===== config.mk =====
export PLATFORM = asap7
export DESIGN_NAME = alu_sequencer
export DESIGN_NICKNAME = d
export VERILOG_FILES = /design/src/rtl/alu_sequencer.sv
export SDC_FILE = /design/constraint.sdc
export NUM_CORES = 1
export LEC_CHECK = 0
export BUFFER_PORTS_ARGS = -buffer_cell BUFx2_ASAP7_75t_R
export CELL_PAD_IN_SITES_DETAIL_PLACEMENT = 1
export CELL_PAD_IN_SITES_GLOBAL_PLACEMENT = 2
export CORE_ASPECT_RATIO = 1.1
export CORE_MARGIN = 1.2
export CORE_UTILIZATION = 32
export CORNER = WC
export DETAILED_ROUTE_END_ITERATION = 6
export GPL_ROUTABILITY_DRIVEN = 0
export PLACE_DENSITY = 0.9
export SKIP_LAST_GASP = 1
export SLEW_MARGIN = 20
export SYNTH_ARGS = -nofsm -noshare
export SYNTH_HDL_FRONTEND = slang
export SYNTH_SLANG_ARGS = --single-unit

===== constraint.sdc =====
# times in ps, capacitances in fF
create_clock -name clk -period 400 [get_ports clk]
set_input_delay 80 -clock clk [delete_from_list [all_inputs] [get_ports clk]]
set_output_delay 80 -clock clk [all_outputs]
set_load 1 [all_outputs]

===== src/rtl/alu_sequencer.sv =====
// ---------------------------------------------------------------------------
// alu_sequencer
//   Three-state command sequencer in front of an external combinational ALU.
//   A command is accepted in IDLE. EXEC drives the ALU with the latched
//   operand selects, opcode and carry-in, then captures the ALU result.
//   WB presents the captured result and pulses done.
//
// Ports
//   clk, reset_n                      clock, async active-low reset
//   cmd_valid / cmd_ready             command handshake
//   cmd_src1, cmd_src2, cmd_op,
//   cmd_dest, cmd_cin_mode,
//   cmd_set_flags                     command fields
//   input_1_select, input_2_select,
//   alu_opcode, alu_cin               ALU control (non-zero in EXEC only)
//   alu_out, alu_cout                 combinational ALU result
//   wb_en, wb_dest, wb_data           writeback (non-zero in WB only)
//   flag_n, flag_z, flag_c            status flags
//   done                              one-cycle completion pulse
//
// State table
//   state | meaning
//   IDLE  | ready for a command, ALU side held at no-op
//   EXEC  | ALU driven from latched command, result captured at exit
//   WB    | writeback and done presented, flags updated at exit
// ---------------------------------------------------------------------------
module alu_sequencer #(
  parameter int DATA_W = 8
) (
  input  logic              clk,
  input  logic              reset_n,
  input  logic              cmd_valid,
  output logic              cmd_ready,
  input  logic [2:0]        cmd_src1,
  input  logic [2:0]        cmd_src2,
  input  logic [7:0]        cmd_op,
  input  logic [2:0]        cmd_dest,
  input  logic [1:0]        cmd_cin_mode,
  input  logic              cmd_set_flags,
  output logic [2:0]        input_1_select,
  output logic [2:0]        input_2_select,
  output logic [7:0]        alu_opcode,
  output logic              alu_cin,
  input  logic [DATA_W-1:0] alu_out,
  input  logic              alu_cout,
  output logic              wb_en,
  output logic [2:0]        wb_dest,
  output logic [DATA_W-1:0] wb_data,
  output logic              flag_n,
  output logic              flag_z,
  output logic              flag_c,
  output logic              done
);

  typedef enum logic [1:0] {
    ST_IDLE = 2'd0,
    ST_EXEC = 2'd1,
    ST_WB   = 2'd2
  } state_t;

  state_t state, state_nxt;

  logic [2:0]        lat_src1;
  logic [2:0]        lat_src2;
  logic [7:0]        lat_op;
  logic [2:0]        lat_dest;
  logic [1:0]        lat_cin_mode;
  logic              lat_set_flags;
  logic [DATA_W-1:0] result;
  logic              carry;

  logic accept;
  assign accept = (state == ST_IDLE) && cmd_valid;

  always_ff @(posedge clk or negedge reset_n) begin
    if (!reset_n) begin
      state <= ST_IDLE;
    end else begin
      state <= state_nxt;
    end
  end

  always_ff @(posedge clk or negedge reset_n) begin
    if (!reset_n) begin
      lat_src1      <= '0;
      lat_src2      <= '0;
      lat_op        <= '0;
      lat_dest      <= '0;
      lat_cin_mode  <= '0;
      lat_set_flags <= 1'b0;
    end else if (accept) begin
      lat_src1      <= cmd_src1;
      lat_src2      <= cmd_src2;
      lat_op        <= cmd_op;
      lat_dest      <= cmd_dest;
      lat_cin_mode  <= cmd_cin_mode;
      lat_set_flags <= cmd_set_flags;
    end
  end

  always_ff @(posedge clk or negedge reset_n) begin
    if (!reset_n) begin
      result <= '0;
      carry  <= 1'b0;
    end else if (state == ST_EXEC) begin
      result <= alu_out;
      carry  <= alu_cout;
    end
  end

  always_ff @(posedge clk or negedge reset_n) begin
    if (!reset_n) begin
      flag_n <= 1'b0;
      flag_z <= 1'b0;
      flag_c <= 1'b0;
    end else if (state == ST_WB && lat_set_flags) begin
      flag_n <= result[DATA_W-1];
      flag_z <= (result == '0);
      flag_c <= carry;
    end
  end

  // flag_c here is still the pre-command value: flags only move at WB exit.
  logic cin_sel;
  always_comb begin
    cin_sel = 1'b0;
    case (lat_cin_mode)
      2'd1:    cin_sel = 1'b1;
      2'd2:    cin_sel = flag_c;
      default: cin_sel = 1'b0;
    endcase
  end

  always_comb begin
    state_nxt      = state;
    cmd_ready      = 1'b0;
    input_1_select = '0;
    input_2_select = '0;
    alu_opcode     = '0;
    alu_cin        = 1'b0;
    wb_en          = 1'b0;
    wb_dest        = '0;
    wb_data        = '0;
    done           = 1'b0;
    case (state)
      ST_IDLE: begin
        cmd_ready = 1'b1;
        if (cmd_valid) state_nxt = ST_EXEC;
      end
      ST_EXEC: begin
        input_1_select = lat_src1;
        input_2_select = lat_src2;
        alu_opcode     = lat_op;
        alu_cin        = cin_sel;
        state_nxt      = ST_WB;
      end
      ST_WB: begin
        done      = 1'b1;
        wb_dest   = lat_dest;
        wb_data   = result;
        // Codes 6 and 7 are treated like 0: no writeback target.
        wb_en     = (lat_dest >= 3'd1) && (lat_dest <= 3'd5);
        state_nxt = ST_IDLE;
      end
      default: state_nxt = ST_IDLE;
    endcase
  end

endmodule

==> results.cfg <==
[sta]
layout_setup_ws_ps = -25.0
timing.final.crit_period_ps = 425
setup_viol = 28
hold_viol = 0
hold_ws_ps = 15.4
tightest_slew_ps = 102
slew_headroom_pct = 68.2
period_share_pct = 106
finalMaxSlewViolations = 0
final.setup_skew_ps = 6.39
fmax_ghz = 2.35
rsz0062_at_grt = yes

[die]
die_h_um = 11.5
core_area_um2 = 73.1
rows = 33
die_area_um2 = 123
ios = 64
initial_utilization_pct = 33.0
fp.dieW_um = 10.7

[worst_setup_path]
critical_path.cell_chain = BUFx3, NAND2x2, INVx3, OA211x2, BUFx3
critPathArrivalTime_ps = 345
crit_slowest_cell = DFFASRHQNx1
required_ps = 320
reg2reg_depth = 4
slowest_delay_ps = 110
reg2reg_to = lat_cin_mode[0]
crit_type = flip-flop to output pin
r2r_start = state[1]
worstPathMaxFanout = 3
path_common_cell = BUFx3
end_kind = output pin
critPathLaunchType = flip-flop
rrSetupSlack_ps = 42
cp-startpoint = state[0]

[global_route]
grt_pass1_vias = 1920
grt_overflow_total = 0
grtUsageTotal_pct = 5.61
grt_pass1_wl_um = 882
grt_max_degree = 42

[detailed_routing]
vias = 1870
drcViolationCount = 0
viasPerCell = 5.44
routed_wl_um = 549
ant_nets = 0
wl_per_cell_um = 1.60
drtIter0Drc = 46
first_pass_iters = 2

[layout]
antenna_cells = 0
area_delta_synth_final_pct = 41.3
multi_input_area_um2 = 9.26
nets = 311
ff_latch_area_um2 = 12.9
layout-drive-gt1-share_pct = 36.0
nFillCells = 502

[clocking]
cts-buffers-inserted = 5
clk_pin_slew_worst_paths_ps = 43
cts_buffer_depth = 2
htreeDepth = 2
root_buffer = BUFx2
cts_tree = built
cts.sinks = 34
insertion_delay_ps = 74

[yosys]
synth_cells = 167
ys_seq_elements = 34
yosysWarnings = 1
synth_cell_type_count = 20
ys_seq_area_share_pct = 53.3
avgSynthCellArea_um2 = 0.145
synth_area_um2 = 24.2

[pwr]
internal_power_mw = 0.163
vdd_drop_max_uv = 1580
p_switching_mw = 0.0829
p_total_mw = 0.246
p_sw_share_pct = 33.7
leakagePower_nw = 359
clkPwrFrac_pct = 16.3
comb_power_share_pct = 36.7
power.density_mw_per_mm2 = 7210
pwr-share-seq_pct = 46.9

[status]
violations = setup timing
status = finished, violations left

[worst_hold_path]
hp-class = input pin to async pin

[flow_run]
max_cap_violations = 0

[placed_design]
dp.final_hpwl_um = 398
portBuffers = 63
## logic make-up (layout without fill, tap and decap cells)
| group | after synthesis | in the layout | share of synthesized area, % |
|---|---|---|---|
| AO/OA/AOI/OAI | 34 | 34 | 13.0 |
| buffers and inverters | 31 | 109 | 8.63 |
| flip-flops | 34 | 34 | 53.3 |
| other | 1 | 34 | 0.181 |
| AND/OR/NAND/NOR | 67 | 67 | 24.9 |
## final cells by class
| type | count | share of cell area, % |
|---|---|---|
| timing repair buffer | 84 | 21.0 |
| clock buffer | 6 | 1.58 |
| sequential | 34 | 37.8 |
| tie | 34 | 4.36 |
| multi-input combinational | 101 | 27.1 |
| tap | 66 | 5.64 |
| inverter | 19 | 2.56 |
## Yosys cell counts
master	instances	share of area (%)
AOI21x1	3	1.4
DFFASRHQNx1	34	53
AND3x1	19	6.9
OA211x2	1	0.48
AND2x2	1	0.36
AO21x1	27	9.8
AND4x1	4	1.7
BUFx3	3	1.1
AO21x2	3	1.3
NAND2x2	1	0.60
NOR2x1	37	13
NAND2x1	2	0.72
INVx3	1	0.30
AND5x1	1	0.48
BUFx4f	2	0.97
BUFx2	4	1.2
BUFx6f	3	1.8
TIEHIx1	1	0.18
OR3x1	2	0.72
INVx1	18	3.3
## cell usage in the layout, fill, tap and decap left out
master and instances:
BUFx2 54, NOR2x1 35, DFFASRHQNx1 34, TIEHIx1 34
BUFx3 28, AO21x1 27, AND3x1 19, INVx1 17
BUFx6f 5, AND4x1 4, AOI21x1 3, AO21x2 3
NAND2x1 2, NOR2x2 2, OR3x1 2, BUFx10 2
INVx2 1, NAND2x2 1, INVx3 1, AND2x2 1
OA211x2 1, AND5x1 1, BUFx8 1
## registers in the layout, indices dropped and copies added (netlist names)
register       flops
result             8
flag_c             1
lat_dest           3
state              2
lat_op             8
flag_z             1
lat_src2           3
lat_set_flags      1
flag_n             1
lat_cin_mode       2
carry              1
lat_src1           3
## metal layers
metal	routed length [um]	GRT usage (%)	vias up	share of wire, %
M1	-	-	723	-
M2	212	11.6	1011	39
M3	252	10.8	105	46
M4	55	3.00	31	10
M5	28	2.23	0	5.1
M6	0	0	0	0
M7	0	0	-	0
## through the flow
stage,setup WS [ps],std cells,utilization (%),setup TNS (ps),cell area (um2)
2_1_floorplan,47.1,200,-,0,25.6
3_3_place_gp,27.3,325,43.2,0,31.6
3_5_place_dp,18.3,325,43.2,0,31.6
4_1_cts,-23.6,338,45.4,-461,33.2
5_1_grt,-40.8,344,46.7,-889,34.1
6_report,-25.0,344,46.7,-360,34.1
## worst max path at each step
stage                                   end  slack (ps)  cells past startpoint
final                                 wb_en         -25                      5
after global routing      input_1_select[2]         -41                      5
after CTS                 input_1_select[1]         -24                      4
after detailed placement      alu_opcode[3]          18                      5
after global placement           wb_data[0]          27                      4
after floorplan               alu_opcode[3]          47                      4
## repair_timing
item	in CTS	in global routing
endpoints found under the hold margin	0	4
cloned	1	1
hold buffers	0	1
setup buffers	7	2
resized for setup	27	11
pin swaps	2	1
endpoints found under the setup margin	29	28
## critical path: cells and delay by family, from the launching register on
kind            cells  cell delay [ps]
simple gates        1               25
flops               1              110
compound gates      1               52
buf+inv             3               86
## power groups by stage
stage	combinational, mW	clock (mW)	sequential, mW
floorplan	0.0608	0	0.116
global placement	0.0803	0	0.118
detailed placement	0.0813	0	0.118
CTS	0.0879	0.0416	0.116
global route	0.0962	0.0435	0.118
finish	0.0904	0.0402	0.116
No activity file was read; power rests on OpenSTA's default activity.
